--- src/rtl/mix_columns_iter.sv ---
// mix_columns_iter: iterative AES MixColumns, one column per clock.
// Define MIX_COLUMNS_INV_EN to add the inv port and inverse mode.
module mix_columns_iter #(
  parameter int unsigned COLS     = 4,
  parameter logic [7:0]  RED_POLY = 8'h1B
) (
  input  logic                 clk,
  input  logic                 rst,
  input  logic                 in_valid,
  output logic                 in_ready,
  input  logic [32*COLS-1:0]   in_data,
`ifdef MIX_COLUMNS_INV_EN
  input  logic                 inv,
`endif
  output logic                 out_valid,
  input  logic                 out_ready,
  output logic [32*COLS-1:0]   out_data,
  output logic                 busy
);

  localparam int unsigned W  = 32 * COLS;
  localparam int unsigned CW = (COLS > 1) ? $clog2(COLS) : 1;
  localparam logic [CW-1:0] LAST = CW'(COLS - 1);

  typedef enum logic [1:0] {
    IDLE,
    CALC,
    DONE
  } state_t;

  state_t        state;
  logic [CW-1:0] col;
  logic [W-1:0]  src_reg;
`ifdef MIX_COLUMNS_INV_EN
  logic          inv_reg;
`endif

  logic [31:0] col_in;
  logic [31:0] col_out;
  logic [7:0]  a_b [4];
  logic [7:0]  t2  [4];
  logic [7:0]  k0  [4];
  logic [7:0]  k1  [4];
  logic [7:0]  k2  [4];
  logic [7:0]  k3  [4];
`ifdef MIX_COLUMNS_INV_EN
  logic [7:0]  t4  [4];
  logic [7:0]  t8  [4];
`endif

  function automatic logic [7:0] xt(
    input logic [7:0] x
  );
    return {x[6:0], 1'b0} ^ (x[7] ? RED_POLY : 8'h00);
  endfunction

  always_comb begin
    col_in = '0;
    for (int c = 0; c < COLS; c++) begin
      if (col == CW'(c))
        col_in = src_reg[W-1-32*c -: 32];
    end
  end

  // k0..k3 hold each byte times the four rotated coefficients
  always_comb begin
    for (int r = 0; r < 4; r++) begin
      a_b[r] = col_in[31-8*r -: 8];
      t2[r]  = xt(a_b[r]);
`ifdef MIX_COLUMNS_INV_EN
      t4[r]  = xt(t2[r]);
      t8[r]  = xt(t4[r]);
      k0[r]  = inv_reg ? (t8[r] ^ t4[r] ^ t2[r])
                       : t2[r];
      k1[r]  = inv_reg ? (t8[r] ^ t2[r] ^ a_b[r])
                       : (t2[r] ^ a_b[r]);
      k2[r]  = inv_reg ? (t8[r] ^ t4[r] ^ a_b[r])
                       : a_b[r];
      k3[r]  = inv_reg ? (t8[r] ^ a_b[r])
                       : a_b[r];
`else
      k0[r]  = t2[r];
      k1[r]  = t2[r] ^ a_b[r];
      k2[r]  = a_b[r];
      k3[r]  = a_b[r];
`endif
    end
  end

  always_comb begin
    col_out = '0;
    for (int r = 0; r < 4; r++) begin
      col_out[31-8*r -: 8] = k0[r]
                           ^ k1[(r+1)%4]
                           ^ k2[(r+2)%4]
                           ^ k3[(r+3)%4];
    end
  end

  always_ff @(posedge clk) begin
    if (rst) begin
      state     <= IDLE;
      col       <= '0;
      src_reg   <= '0;
`ifdef MIX_COLUMNS_INV_EN
      inv_reg   <= 1'b0;
`endif
      in_ready  <= 1'b1;
      out_valid <= 1'b0;
      busy      <= 1'b0;
      out_data  <= '0;
    end else begin
      unique case (state)
        IDLE: begin
          if (in_valid) begin
            src_reg  <= in_data;
`ifdef MIX_COLUMNS_INV_EN
            inv_reg  <= inv;
`endif
            col      <= '0;
            state    <= CALC;
            in_ready <= 1'b0;
            busy     <= 1'b1;
          end
        end
        CALC: begin
          for (int c = 0; c < COLS; c++) begin
            if (col == CW'(c))
              out_data[W-1-32*c -: 32] <= col_out;
          end
          if (col == LAST) begin
            col       <= '0;
            state     <= DONE;
            busy      <= 1'b0;
            out_valid <= 1'b1;
          end else begin
            col <= col + CW'(1);
          end
        end
        DONE: begin
          if (out_ready) begin
            state     <= IDLE;
            out_valid <= 1'b0;
            in_ready  <= 1'b1;
          end
        end
        default: begin
          state <= IDLE;
        end
      endcase
    end
  end

endmodule

--- config.mk ---
export PLATFORM = asap7
export DESIGN_NAME = mix_columns_iter
export DESIGN_NICKNAME = d
export VERILOG_FILES = /design/src/rtl/mix_columns_iter.sv
export SDC_FILE = /design/constraint.sdc
export NUM_CORES = 1
export LEC_CHECK = 0
export BUFFER_PORTS_ARGS = -buffer_cell BUFx2_ASAP7_75t_R
export CAP_MARGIN = 0
export CORE_MARGIN = 1
export CORE_UTILIZATION = 35
export CORNER = WC
export CTS_CLUSTER_DIAMETER = 50
export CTS_CLUSTER_SIZE = 30
export DETAILED_ROUTE_END_ITERATION = 10
export SKIP_CTS_REPAIR_TIMING = 1
export SLEW_MARGIN = 0
export SYNTH_ARGS = -nofsm -noshare
export SYNTH_HDL_FRONTEND = slang
export SYNTH_SLANG_ARGS = --single-unit
--- constraint.sdc ---
# times in ps, capacitances in fF
create_clock -name clk -period 1582 [get_ports clk]
set_clock_uncertainty 20 [all_clocks]
set_input_delay 79.1 -clock clk [delete_from_list [all_inputs] [get_ports clk]]
set_output_delay 79.1 -clock clk [all_outputs]
set_load 2 [all_outputs]
--- asap7_excerpts/config.mk ---
# Some lines of asap7/config.mk
# The design's config.mk overrides what is set with ?=.
export DONT_USE_CELLS          = *x1p*_ASAP7* *xp*_ASAP7*
export DONT_USE_CELLS          += SDF* ICG*
export PLACE_DENSITY ?= 0.60
export MIN_ROUTING_LAYER       ?= M2
export MIN_CLK_ROUTING_LAYER   ?= M4
export MAX_ROUTING_LAYER       ?= M7
--- asap7_excerpts/tech.lef ---
# Some lines of asap7/lef/asap7_tech_1x_201209.lef
LAYER M2
  TYPE ROUTING ;
  DIRECTION HORIZONTAL ;
  WIDTH 0.018 ;
  PITCH 0.045 0.036 ;
END M2
LAYER M3
  TYPE ROUTING ;
  DIRECTION VERTICAL ;
  PITCH 0.036 ;
  WIDTH 0.018 ;
END M3
LAYER M4
  TYPE ROUTING ;
  DIRECTION HORIZONTAL ;
  PITCH 0.048 ;
  WIDTH 0.024 ;
END M4
LAYER M5
  TYPE ROUTING ;
  DIRECTION VERTICAL ;
  PITCH 0.048 ;
  WIDTH 0.024 ;
END M5
LAYER M6
  TYPE ROUTING ;
  DIRECTION HORIZONTAL ;
  PITCH 0.064 ;
  WIDTH 0.032 ;
END M6
LAYER M7
  TYPE ROUTING ;
  DIRECTION VERTICAL ;
  PITCH 0.064 ;
  WIDTH 0.032 ;
  TYPE ROUTING ;
  DIRECTION VERTICAL ;
END M7
# Some lines of asap7/lef/asap7sc7p5t_28_R_1x_220121a.lef
SITE asap7sc7p5t
  CLASS CORE ;
  SIZE 0.054 BY 0.270 ;
END asap7sc7p5t
--- asap7_excerpts/setRC.tcl ---
# Some lines of asap7/setRC.tcl
# kohm/um and fF/um, for estimates until the routed wires are extracted.
set_layer_rc -layer M2 -resistance 4.62311E-02 -capacitance 1.84542E-01
set_layer_rc -layer M3 -resistance 3.63251E-02 -capacitance 1.53955E-01
set_layer_rc -layer M4 -resistance 2.03083E-02 -capacitance 1.89434E-01
set_layer_rc -layer M5 -resistance 1.93005E-02 -capacitance 1.71593E-01
set_layer_rc -layer M6 -resistance 1.18619E-02 -capacitance 1.76146E-01
set_layer_rc -layer M7 -resistance 1.25311E-02 -capacitance 1.47030E-01
set_wire_rc -signal -resistance 3.23151E-02 -capacitance 1.73323E-01
set_wire_rc -clock -resistance 5.13971E-02 -capacitance 1.44549E-01
--- asap7_excerpts/cells.lib ---
/* Excerpt of the cell library that the flow read, with its values unchanged. Cells: for some kinds
   of gate, the type with the most total area after synthesis of run 1. It also covers part of the
   worst setup path after layout of run 1. Delay tables are given for some arcs of that path, cut to
   the rows and columns near its slews and loads. All files have the units and conditions of the
   first. Other cells, attributes and tables are omitted. */
/* asap7/lib/NLDM/asap7sc7p5t_AO_RVT_SS_nldm_211120.lib.gz */
library (asap7sc7p5t_AO_RVT_SS_nldm_211120) {
  delay_model : table_lookup;
  capacitive_load_unit (1,ff);
  leakage_power_unit : "1pW";
  time_unit : "1ps";
  voltage_unit : "1V";
  nom_temperature : 100;
  nom_voltage : 0.63;
  operating_conditions (PVT_0P63V_100C) {
    process : 1;
    temperature : 100;
    voltage : 0.63;
  }
  lu_table_template (delay_template_7x7_x1) {
    variable_1 : input_net_transition;
    variable_2 : total_output_net_capacitance;
  }
  cell (AO211x2_ASAP7_75t_R) {
    area : 0.23328;
    leakage_power () {
      value : 2513.79;
    }
    pin (Y) {
      direction : output;
      function : "(A1 * A2) + (B) + (C)";
      max_capacitance : 92.16;
    }
    pin (A1) {
      direction : input;
      capacitance : 0.843544;
    }
    pin (A2) {
      direction : input;
      capacitance : 0.793978;
    }
    pin (B) {
      direction : input;
      capacitance : 0.768002;
    }
    pin (C) {
      direction : input;
      capacitance : 0.807729;
    }
  }
  cell (AOI211x1_ASAP7_75t_R) {
    area : 0.17496;
    pin (Y) {
      direction : output;
      function : "(!A1 * !B * !C) + (!A2 * !B * !C)";
      max_capacitance : 46.08;
      timing () {
        related_pin : "A2";
        timing_sense : negative_unate;
        timing_type : combinational;
        cell_fall (delay_template_7x7_x1) {
          index_1 ("160, 320");
          index_2 ("2.88, 5.76, 11.52");
          values ( \
            "88.9804, 119.217, 169.525", \
            "121.472, 161.223, 224.27" \
          );
        }
      }
    }
    pin (A1) {
      direction : input;
      capacitance : 0.760731;
    }
    pin (A2) {
      direction : input;
      capacitance : 0.842862;
    }
    pin (B) {
      direction : input;
      capacitance : 0.820116;
    }
    pin (C) {
      direction : input;
      capacitance : 0.904409;
    }
  }
}
/* asap7/lib/NLDM/asap7sc7p5t_INVBUF_RVT_SS_nldm_220122.lib.gz */
library (asap7sc7p5t_INVBUF_RVT_SS_nldm_211120) {
  lu_table_template (delay_template_7x7_x1) {
    variable_1 : input_net_transition;
    variable_2 : total_output_net_capacitance;
  }
  cell (BUFx2_ASAP7_75t_R) {
    area : 0.0729;
    leakage_power () {
      value : 1885.9;
    }
    pin (Y) {
      direction : output;
      function : "A";
      max_capacitance : 92.16;
    }
    pin (A) {
      direction : input;
      capacitance : 0.5065;
    }
  }
  cell (INVx6_ASAP7_75t_R) {
    area : 0.11664;
    pin (Y) {
      direction : output;
      function : "!A";
      max_capacitance : 368.64;
      timing () {
        related_pin : "A";
        timing_sense : negative_unate;
        timing_type : combinational;
        cell_rise (delay_template_7x7_x1) {
          index_1 ("40, 80, 160");
          index_2 ("23.04, 46.08, 92.16, 184.32");
          values ( \
            "42.7221, 67.4608, 117.023, 215.74", \
            "57.0058, 82.5878, 131.369, 230.592", \
            "77.0736, 111.303, 160.973, 260.884" \
          );
        }
      }
    }
    pin (A) {
      direction : input;
      capacitance : 3.23191;
    }
  }
}
/* asap7/lib/NLDM/asap7sc7p5t_OA_RVT_SS_nldm_211120.lib.gz */
library (asap7sc7p5t_OA_RVT_SS_nldm_211120) {
  lu_table_template (delay_template_7x7_x1) {
    variable_1 : input_net_transition;
    variable_2 : total_output_net_capacitance;
  }
  cell (OA211x2_ASAP7_75t_R) {
    area : 0.11664;
    pin (Y) {
      direction : output;
      function : "(A1 * B * C) + (A2 * B * C)";
      max_capacitance : 92.16;
      timing () {
        related_pin : "A1";
        timing_sense : positive_unate;
        timing_type : combinational;
        cell_fall (delay_template_7x7_x1) {
          index_1 ("80, 160");
          index_2 ("2.88, 5.76, 11.52");
          values ( \
            "72.1268, 81.8807, 97.9023", \
            "86.2773, 96.5354, 113.163" \
          );
        }
      }
    }
    pin (A1) {
      direction : input;
      capacitance : 0.452518;
    }
    pin (A2) {
      direction : input;
      capacitance : 0.481403;
    }
    pin (B) {
      direction : input;
      capacitance : 0.364942;
    }
    pin (C) {
      direction : input;
      capacitance : 0.375156;
    }
  }
  cell (OA31x2_ASAP7_75t_R) {
    area : 0.2187;
    leakage_power () {
      value : 2575.97;
    }
    pin (Y) {
      direction : output;
      function : "(A1 * B1) + (A2 * B1) + (A3 * B1)";
      max_capacitance : 92.16;
    }
    pin (A1) {
      direction : input;
      capacitance : 0.82115;
    }
    pin (A2) {
      direction : input;
      capacitance : 0.825409;
    }
    pin (A3) {
      direction : input;
      capacitance : 1.00409;
    }
    pin (B1) {
      direction : input;
      capacitance : 0.466158;
    }
  }
}
/* asap7/lib/NLDM/asap7sc7p5t_SEQ_RVT_SS_nldm_220123.lib */
library (asap7sc7p5t_SEQ_RVT_SS_nldm_220123) {
  lu_table_template (delay_template_7x7) {
    variable_1 : input_net_transition;
    variable_2 : total_output_net_capacitance;
  }
  cell (DFFHQNx1_ASAP7_75t_R) {
    area : 0.2916;
    leakage_power () {
      value : 3148.24;
    }
    pin (QN) {
      direction : output;
      function : "IQN";
      max_capacitance : 46.08;
    }
    pin (CLK) {
      direction : input;
      capacitance : 0.446638;
    }
    pin (D) {
      direction : input;
      capacitance : 0.524726;
    }
    ff (IQN,IQNN) {
      clocked_on : "CLK";
      next_state : "!D";
    }
  }
  cell (DFFHQNx3_ASAP7_75t_R) {
    area : 0.32076;
    pin (QN) {
      direction : output;
      function : "IQN";
      max_capacitance : 92.16;
      timing () {
        related_pin : "CLK";
        timing_sense : non_unate;
        timing_type : rising_edge;
        cell_fall (delay_template_7x7) {
          index_1 ("20, 40");
          index_2 ("11.52, 23.04, 46.08");
          values ( \
            "145.661, 172.727, 216.691", \
            "152.595, 179.669, 223.633" \
          );
        }
      }
    }
    pin (CLK) {
      direction : input;
      capacitance : 0.447474;
    }
    pin (D) {
      direction : input;
      capacitance : 0.52504;
    }
    ff (IQN,IQNN) {
      clocked_on : "CLK";
      next_state : "!D";
    }
  }
}
/* asap7/lib/NLDM/asap7sc7p5t_SIMPLE_RVT_SS_nldm_211120.lib.gz */
library (asap7sc7p5t_SIMPLE_RVT_SS_nldm_211120) {
  lu_table_template (delay_template_7x7_x1) {
    variable_1 : input_net_transition;
    variable_2 : total_output_net_capacitance;
  }
  cell (OR3x1_ASAP7_75t_R) {
    area : 0.08748;
    pin (Y) {
      direction : output;
      function : "(A) + (B) + (C)";
      max_capacitance : 46.08;
      timing () {
        related_pin : "C";
        timing_sense : positive_unate;
        timing_type : combinational;
        cell_fall (delay_template_7x7_x1) {
          index_1 ("20, 40, 80");
          index_2 ("0.72, 1.44");
          values ( \
            "46.2898, 51.8108", \
            "49.9615, 55.4759", \
            "55.8616, 61.5917" \
          );
        }
      }
    }
    pin (A) {
      direction : input;
      capacitance : 0.549179;
    }
    pin (B) {
      direction : input;
      capacitance : 0.510903;
    }
    pin (C) {
      direction : input;
      capacitance : 0.511424;
    }
  }
}
# Use of the excerpt's cells after synthesis of run 1
[synth_cell_usage]
columns = ["cell_type", "n", "area_um2"]
rows = [
  ["DFFHQNx1", 263, 76.691],
  ["OA31x2", 128, 27.994],
  ["AO211x2", 103, 24.028],
  ["OA211x2", 202, 23.561],
  ["BUFx2", 222, 16.184],
  ["AOI211x1", 69, 12.072],
  ["OR3x1", 25, 2.187],
  ["other types (22)", 634, 55.914],
  ["all cells", 1646, 238.631],
]

# Worst setup path after layout of run 1, arc by arc
# With extracted wires. A load is pins plus wire; the timer also models wire resistance, so a delay can differ from the table's value at that load.
[layout_launch]
kind = "register to register"
launch_clock_arrival_ps = 118.2
[layout_arcs]
columns = ["cell_type", "arc", "edges", "input_wire_delay_ps", "input_slew_ps", "load_fF", "arc_delay_ps", "out_arrival_ps"]
rows = [
  ["DFFHQNx3", "CLK to QN", "rise to fall", 0.0, 30.2, 23.22, 173.8, 292.0],
  ["INVx6", "A to Y", "fall to rise", 7.3, 128.8, 69.21, 114.8, 414.1],
  ["BUFx2", "A to Y", "rise to rise", 24.4, 212.2, 33.60, 170.5, 608.9],
  ["AOI211x1", "A2 to Y", "rise to fall", 4.9, 259.1, 3.12, 112.0, 725.8],
  ["OA211x2", "A1 to Y", "fall to fall", 0.2, 123.6, 3.54, 82.0, 808.0],
  ["OR3x1", "C to Y", "fall to fall", 0.3, 36.9, 1.42, 54.7, 863.0],
  ["AOI211x1", "A2 to Y", "fall to rise", 0.2, 26.0, 4.65, 61.5, 924.7],
  ["OA31x2", "A2 to Y", "rise to rise", 1.1, 121.2, 0.57, 65.8, 991.6],
]
[layout_path_end]
arrival_time_ps = 991.6
t_required_ps = 1659.5
path_slack_ps = 667.8

==> results.yml, run 1 <==
sta:
  layout_setup_ws_ps: 667.8
  finalSetupViolations: 0
  finalCritPeriodShare_pct: 57.79
  fin_crit_ps: 914.2
  grt_setup_unrepaired: "false"
  max_freq_mhz: 1094
  slew_headroom_pct: 5.123
  hold_viol: 0
  fin_tns_setup_ps: 0
  worst_pin_slew_ps: 303.6
  slew_viol_final: 0
floorplanning:
  coreArea_sq_um: 676.0
  die_h_um: 28.11
  initial_core_util_pct: 35.30
  io_pins: 263
  die_w_um: 28.11
  fp-row-count: 96
  die_area_sq_um: 790.2
placed_design:
  dp.cells: 1915
  dp_hpwl_um: 5021
  portBuffers: 262
  dp_slack_ps: 690.4
  routabilityCongestion: 0.6192
drt:
  wirelength_um: 6332
  drt_iter0_markers: 425
  drtAntennaViolNets: 0
  avgRoutedWirePerCell_um: 3.069
  dr.pass1.iters: 4
  drc: 0
  vias: 16228
  via_per_inst: 7.866
cts:
  cts_made_buffers: 12
  cts_tree: "done"
  cts.clk_slew.worst_paths_ps: 31
  insertion_delay_ps: 119
  clock_sinks: 263
  clockRootBuffer: "BUFx8"
  cts_buffer_depth: 3
  h-tree-depth: 1
synth:
  async_reset_ff_share_pct: 0
  synthTopCellsByArea: "DFFHQNx1, OA31x2, AO211x2"
  ys_seq_area_share_pct: 32.14
  synth_area_sq_um: 238.6
  synth-seq-cells: 263
  synthDistinctLibCells: 29
  syn_inst: 1646
  avgSynthCellArea_sq_um: 0.1450
  synth.top_cell.area_share_pct: 32.14
  synthFlopType: "DFFHQNx1"
  yosysWarnings: 1
  synthesis.nets: 1778
  synthTopCellsByCount: "DFFHQNx1, BUFx2, OA211x2, INVx1, NAND2x1"
  yosys.area.top_type: "DFFHQNx1"
  synth_most_common_cell: "DFFHQNx1"
layout:
  diodes: 0
  nets: 1950
  final_cells: 2063
  area_growth_pct: 9.134
  drive_above_1_share_pct: 54.56
power_and_ir_drop:
  leakage_nw: 3003
  peakVddDrop_uv: 770.8
  power.density_nw_per_um2: 1539
  power_mw: 0.4009
critical_path:
  start_kind: "register"
  r2r_cells: 7
  critical_path_required_ps: 1659
  worstPathMaxFanout: 75
  crit_type: "register to register"
  r2r-end: "out_data[124]"
  r2r_setup_slack_ps: 668
  crit_arrival_ps: 992
  reg2reg_from: "col[0]"
  worst_setup_path_end_kind: "register"
hold_path:
  hold_end: "in_ready"
  min-delay-start: "in_valid"
  hold-path-cell-count: 4
  hold_path_class: "input port to register"
global_routing:
  grt_max_degree: 93
  first_global_vias: 14034
  grt_pass1_wl_um: 8984
  grt_overflow: 0
  grt_usage_pct: 9.194
run_status:
  outcome: "completed"
run:
  maxCapViolCount: 0
## report_power, final
group          internal [mW]  switching [mW]
registers              0.168         0.00944
logic                 0.0557          0.0738
clock network         0.0415          0.0497
total                  0.265           0.133
## critical path, stage by stage (launching register included)
cell	delay, ps
DFFHQNx3	174
INVx6	115
BUFx2	170
AOI211x1	112
OA211x2	82
OR3x1	55
AOI211x1	62
OA31x2	66
## cell usage in the layout, fill, tap and decap left out
cell type,n
AND2x2,78
AND3x1,24
AO211x2,103
AO21x1,6
AO221x1,1
AOI211x1,69
AOI21x1,120
BUFx16f,10
BUFx2,400
BUFx3,4
BUFx5,5
BUFx6f,1
BUFx8,3
DFFHQNx1,261
DFFHQNx3,2
INVx1,140
INVx2,1
INVx4,2
INVx6,2
NAND2x1,142
NAND3x1,3
NOR2x1,6
NOR3x1,6
OA211x2,202
OA21x2,43
OA31x2,128
OAI21x1,20
OAI22x1,2
OR2x2,9
OR3x1,25
OR4x1,3
XNOR2x2,1
## worst max path at each step
| stage | startpoint | to | slack, ps | cells after the start |
|---|---|---|---|---|
| 2_1_floorplan | col[0] | out_data[124] | 1058 | 7 |
| 3_3_place_gp | col[0] | out_data[89] | 705 | 7 |
| 3_5_place_dp | col[0] | out_data[92] | 690 | 7 |
| 4_1_cts | col[0] | out_data[124] | 686 | 7 |
| 5_1_grt | col[0] | out_data[124] | 644 | 7 |
| 6_report | col[0] | out_data[124] | 668 | 7 |
## cells by family after synthesis
group	Yosys count	share of synthesized area [%]
DFF	263	32.14
xor gates and xnor gates	1	0.06721
AOI/OAI and AO/OA	694	45.82
and+or+nand+nor	296	11.14
buffers and inverters	392	10.83
## routing by layer
metal | global-route usage [%] | wire, um
M5 | 2.184 | 193
M2 | 22.40 | 2641
M4 | 2.512 | 514
M6 | 0 | 0
M7 | 0 | 0
M3 | 17.80 | 2982
## per-stage QoR
stage               instance area (sq um)  hold slack (ps)  util, %
finish                              260.4            9.757    38.52
global route                        260.4            2.580    38.52
CTS                                 251.0           -24.72    37.12
detailed placement                  246.8            84.80    36.51
global placement                    246.8            83.71    36.51
floorplan                           238.6            77.00        -
## layout make-up
| class | count | area, sq um |
|---|---|---|
| Inverter | 144 | 6.474 |
| Tap cell | 241 | 7.028 |
| Clock inverter | 1 | 0.1166 |
| Sequential cell | 263 | 76.75 |
| Multi-Input combinational cell | 991 | 136.1 |
| Fill cell | 3206 | 415.6 |
| Timing Repair Buffer | 406 | 29.95 |
| Clock buffer | 17 | 4.024 |
Power figures use the tool's default switching activity.
==> run 2: changes to the inputs <==
--- a/config.mk
+++ b/config.mk
@@ -5,6 +5,7 @@
 export SDC_FILE = /design/constraint.sdc
 export NUM_CORES = 1
 export LEC_CHECK = 0
+export ABC_AREA = 1
 export BUFFER_PORTS_ARGS = -buffer_cell BUFx2_ASAP7_75t_R
 export CAP_MARGIN = 0
 export CORE_MARGIN = 1
==> constraint.sdc (replaced) <==
# times in ps, capacitances in fF
create_clock -name clk -period 760 [get_ports clk]
set_clock_uncertainty 20 [all_clocks]
set_input_delay 38 -clock clk [delete_from_list [all_inputs] [get_ports clk]]
set_output_delay 38 -clock clk [all_outputs]
set_load 2 [all_outputs]
==> results.yml, run 2 <==
synth:
  syn_inst: 1589
  synth-seq-cells: 263
  synthFlopType: "DFFHQNx1"
  yosysWarnings: 1
  synth_most_common_cell: "DFFHQNx1"
  synth.top_cell.area_share_pct: 37.88
  ys_seq_area_share_pct: 37.88
  avgSynthCellArea_sq_um: 0.1274
  async_reset_ff_share_pct: 0
  synthTopCellsByCount: "DFFHQNx1, INVx1, AOI21x1, BUFx2, NAND2x1"
  synthTopCellsByArea: "DFFHQNx1, AOI21x1, XOR2x2"
  synthesis.nets: 1721
  synthDistinctLibCells: 30
  yosys.area.top_type: "DFFHQNx1"
  synth_area_sq_um: 202.4
sta:
  max_freq_mhz: 1455
  grt_setup_unrepaired: "false"
  finalSetupViolations: 0
  layout_setup_ws_ps: 72.62
  slew_viol_final: 0
  hold_viol: 0
  fin_crit_ps: 687.4
  finalCritPeriodShare_pct: 90.44
  slew_headroom_pct: 20.66
  fin_tns_setup_ps: 0
  worst_pin_slew_ps: 253.9
cts:
  cts_made_buffers: 12
  cts.clk_slew.worst_paths_ps: 34
  clockRootBuffer: "BUFx8"
  h-tree-depth: 1
  cts_tree: "done"
  cts_buffer_depth: 3
  insertion_delay_ps: 119
  clock_sinks: 263
drt:
  top_layer: "M5"
  dr_wl_m4_um: 426
  drt_iter0_markers: 232
  vias: 15270
  drt-m2-wl_um: 2275
  m3_length_um: 2500
  drc: 0
  dr.pass1.iters: 4
  avgRoutedWirePerCell_um: 2.360
  via_per_inst: 6.757
  drtAntennaViolNets: 0
  wirelength_um: 5333
placed_design:
  routabilityCongestion: 0.5768
  dp.cells: 1874
  dp_slack_ps: 82.44
  dp_hpwl_um: 3902
  portBuffers: 262
  place_area_sq_um: 215.2
global_routing:
  grt_pass1_wl_um: 7570
  grt_max_degree: 92
  first_global_vias: 12582
  grt_overflow: 0
  grt_usage_pct: 9.002
run:
  maxCapViolCount: 0
critical_path:
  start_kind: "register"
  r2r_cells: 10
  worstPathMaxFanout: 17
  critical_path_required_ps: 826
  worst_setup_path_end_kind: "register"
  crit_type: "register to register"
  crit_arrival_ps: 753
layout:
  nets: 2214
  final_cells: 2260
  layout_common_cells: "BUFx2, DFFHQNx1, INVx1"
  diodes: 0
  drive_above_1_share_pct: 47.89
  area_growth_pct: 21.60
  final_common_cell: "BUFx2"
  design_area_sq_um: 246.2
floorplanning:
  initial_core_util_pct: 35.54
  die_area_sq_um: 678.6
  die_w_um: 26.05
  coreArea_sq_um: 569.7
  io_pins: 263
  fp-row-count: 88
  die_h_um: 26.05
power_and_ir_drop:
  peakVddDrop_uv: 1585
  leakage_nw: 3138
  power.density_nw_per_um2: 3708
run_status:
  outcome: "completed"
hold_path:
  hold-path-cell-count: 4
  hold_path_class: "input port to register"
run 2: cell types whose count changed after synthesis, sizes merged, moves of 64 or more:
cell,delta
AOI21,+64
OA211,-129
AOI211,-69
BUF,-74
INV,+86
XOR2,+98
OA31,-128
AO211,-103
AO21,+124
OA21,+74
run 2: worst paths after layout:
kind               startpoint            to  slack (ps)
setup / recovery       col[1]  out_data[13]          73
hold reg to reg      in_ready      in_ready          57
hold / removal    in_data[56]   src_reg[56]         0.3
setup reg to reg       col[1]  out_data[13]          73
run 2: logic make-up after synthesis:
logic type             Yosys count  share of synthesized area, %
flip-flops                     263                         37.88
buffers and inverters          404                         11.84
XOR/XNOR                       103                         8.232
AND/OR/NAND/NOR                243                         11.34
AO/OA/AOI/OAI                  576                         30.71
run 2: stage by stage:
step	utilization [%]	hold WS, ps	power [mW]
finish	43.21	0.2772	0.9127
global route	43.21	-4.827	0.9414
CTS	38.48	-69.48	0.8887
detailed placement	37.78	57.84	0.7095
global placement	37.78	58.35	0.7072
floorplan	-	35.14	0.6546
run 2: per-layer routing:
metal	vias up	global-route usage (%)
M7	-	0
M6	0	0
M5	0	1.740
M4	113	2.213
M3	772	17.09
M2	8364	22.90
M1	6021	-
run 2: area by class of cell:
| type | instances | area [sq um] |
|---|---|---|
| clock buffer | 15 | 3.878 |
| inverter | 230 | 10.35 |
| fill | 2903 | 323.5 |
| sequential | 263 | 76.72 |
| multi-input combinational | 922 | 101.8 |
| clock inverter | 1 | 0.1166 |
| tap | 176 | 5.132 |
| timing repair buffer | 653 | 48.19 |
run 2: where the power goes:
group / leakage, nW / internal [mW] / switching (mW)
combinational: 2340 / 0.161 / 0.191
sequential: 712 / 0.354 / 0.0153
clock: 84.6 / 0.0844 / 0.104
total: 3140 / 0.599 / 0.311
run 2: worst max-delay path: stages, from the launching register on:
cell      delay (ps)
DFFHQNx2         134
BUFx2            103
NAND2x2           88
OAI21x1           30
OAI21x1           78
INVx2             52
AOI21x1           38
INVx1             21
AOI21x1           21
NOR2x1            38
AOI21x1           24
==> run 3: changes to the inputs <==
--- a/config.mk
+++ b/config.mk
@@ -11,11 +11,10 @@
 export CORE_MARGIN = 1
 export CORE_UTILIZATION = 35
 export CORNER = WC
-export CTS_CLUSTER_DIAMETER = 50
+export CTS_CLUSTER_DIAMETER = 30
 export CTS_CLUSTER_SIZE = 30
 export DETAILED_ROUTE_END_ITERATION = 10
 export SKIP_CTS_REPAIR_TIMING = 1
-export SLEW_MARGIN = 0
 export SYNTH_ARGS = -nofsm -noshare
 export SYNTH_HDL_FRONTEND = slang
 export SYNTH_SLANG_ARGS = --single-unit
==> constraint.sdc (replaced) <==
# times in ps, capacitances in fF
create_clock -name clk -period 645 [get_ports clk]
set_clock_uncertainty 20 [all_clocks]
set_input_delay 32.25 -clock clk [delete_from_list [all_inputs] [get_ports clk]]
set_output_delay 32.25 -clock clk [all_outputs]
set_load 2 [all_outputs]
==> results.yml, run 3 (same netlist as run 2, synthesis figures left out) <==
run_status:
  outcome: "finished with violations"
  violations: "negative hold slack"
critical_path:
  crit_arrival_ps: 684
  worst_setup_path_end_kind: "register"
  start_kind: "register"
  worstPathMaxFanout: 15
  crit_type: "register to register"
  critical_path_required_ps: 709
drt:
  avgRoutedWirePerCell_um: 2.377
  drt_iter0_markers: 259
  dr.pass1.iters: 5
  drtAntennaViolNets: 0
  vias: 15471
  drc: 0
  via_per_inst: 6.768
  wirelength_um: 5434
sta:
  fin_crit_ps: 619.6
  holdWs_ps: -52.25
  grt_setup_unrepaired: "false"
  max_freq_mhz: 1614
  slew_headroom_pct: 23.15
  hold_viol: 11
  finalCritPeriodShare_pct: 96.06
  fin_tns_setup_ps: 0
  slew_viol_final: 0
  worst_pin_slew_ps: 245.9
  finalSetupViolations: 0
global_routing:
  use_m3_pct: 17.11
  grt_pass1_wl_um: 7682
  grt_overflow: 0
  first_global_vias: 12631
  top_usage_layer: "M2"
  grt_max_degree: 60
  grtUsagem2_pct: 23.03
  gr-usage-m4_pct: 2.504
  grt_usage_pct: 9.114
power_and_ir_drop:
  leakage_nw: 3183
  power_frac_comb_pct: 39.2
  power_switching_mw: 0.3707
  clockPowerShare_pct: 20.5
  switching_share_pct: 34.21
  power.density_nw_per_um2: 4364
  peakVddDrop_uv: 1891
  power_mw: 1.084
  p_int_mw: 0.7096
  seqPwrFrac_pct: 40.3
hold_path:
  hold_path_class: "input port to register"
cts:
  cts_made_buffers: 12
  cts_tree: "done"
  cts_buffer_depth: 3
  clock_sinks: 263
  clockRootBuffer: "BUFx8"
  insertion_delay_ps: 120
  h-tree-depth: 1
  cts.clk_slew.worst_paths_ps: 28
layout:
  layout_common_cells: "BUFx2, DFFHQNx1, INVx1"
  nets: 2239
  drive_above_1_share_pct: 48.53
  area_growth_pct: 22.64
  multi_input_area_sq_um: 101.8
  diodes: 0
  seq_area_sq_um: 76.72
  fillCellCount: 2917
  final_common_cell: "BUFx2"
floorplanning:
  coreArea_sq_um: 569.7
  die_area_sq_um: 678.6
  die_h_um: 26.05
  io_pins: 263
  initial_core_util_pct: 35.54
  die_w_um: 26.05
  fp-row-count: 88
run:
  maxCapViolCount: 0
placed_design:
  routabilityCongestion: 0.5654
  dp_hpwl_um: 4046
  portBuffers: 262
-- run 3: cell count changes in the layout (fill, tap and decap cells not counted) --
| cell | before | now |
|---|---|---|
| BUFx2 | 640 | 660 |
| BUFx3 | 7 | 10 |
| BUFx5 | 2 | 4 |
| BUFx6f | 5 | 6 |
-- run 3: critical path, cell delays in order, from the launching register on --
cell      delay [ps]
DFFHQNx2         133
INVx4             59
NAND2x2           38
BUFx2             57
OAI21x1           28
OAI21x1           45
XOR2x2            78
NOR2x1            23
OAI21x1           25
NAND2x1           43
AOI21x1           27
-- run 3: power by group through the flow --
stage / sequential, mW / combinational (mW) / clock, mW
5_1_grt: 0.437 / 0.445 / 0.234
3_5_place_dp: 0.450 / 0.390 / 0
3_3_place_gp: 0.450 / 0.388 / 0
2_1_floorplan: 0.445 / 0.326 / 0
4_1_cts: 0.436 / 0.391 / 0.225
6_report: 0.436 / 0.425 / 0.222
-- run 3: path summary, 6_finish.rpt --
| check | startpoint | to | slack [ps] | cells after the start |
|---|---|---|---|---|
| setup / recovery | col[0] | out_data[61] | 25 | 10 |
| hold / removal | in_data[9] | src_reg[9] | -52 | 2 |
| setup reg to reg | col[0] | out_data[61] | 25 | 10 |
| hold reg to reg | in_ready | in_ready | 57 | 1 |
-- run 3: area by class of cell --
cell class,instances,share of cell area (%)
tap,176,2.067
sequential,263,30.90
clock buffer,16,1.591
timing repair buffer,678,20.23
inverter,230,4.170
multi-input combinational,922,41.00
clock inverter,1,0.04698
-- run 3: per-stage QoR --
stage	hold WS [ps]	instances	util [%]	setup WS, ps	instance area [sq um]
global route	-59.24	2286	43.58	3.441	248.3
global placement	55.00	1886	37.96	32.91	216.3
floorplan	29.39	1589	-	132.7	202.4
detailed placement	55.06	1886	37.96	26.22	216.3
CTS	-77.53	1903	38.68	13.17	220.3
finish	-52.25	2286	43.58	25.39	248.3
-- run 3: metal layers --
metal | wire length [um] | up-vias
M7 | 0 | -
M4 | 480 | 123
M6 | 0 | 0
M2 | 2268 | 8408
M1 | - | 6072
M3 | 2517 | 868
M5 | 168 | 0
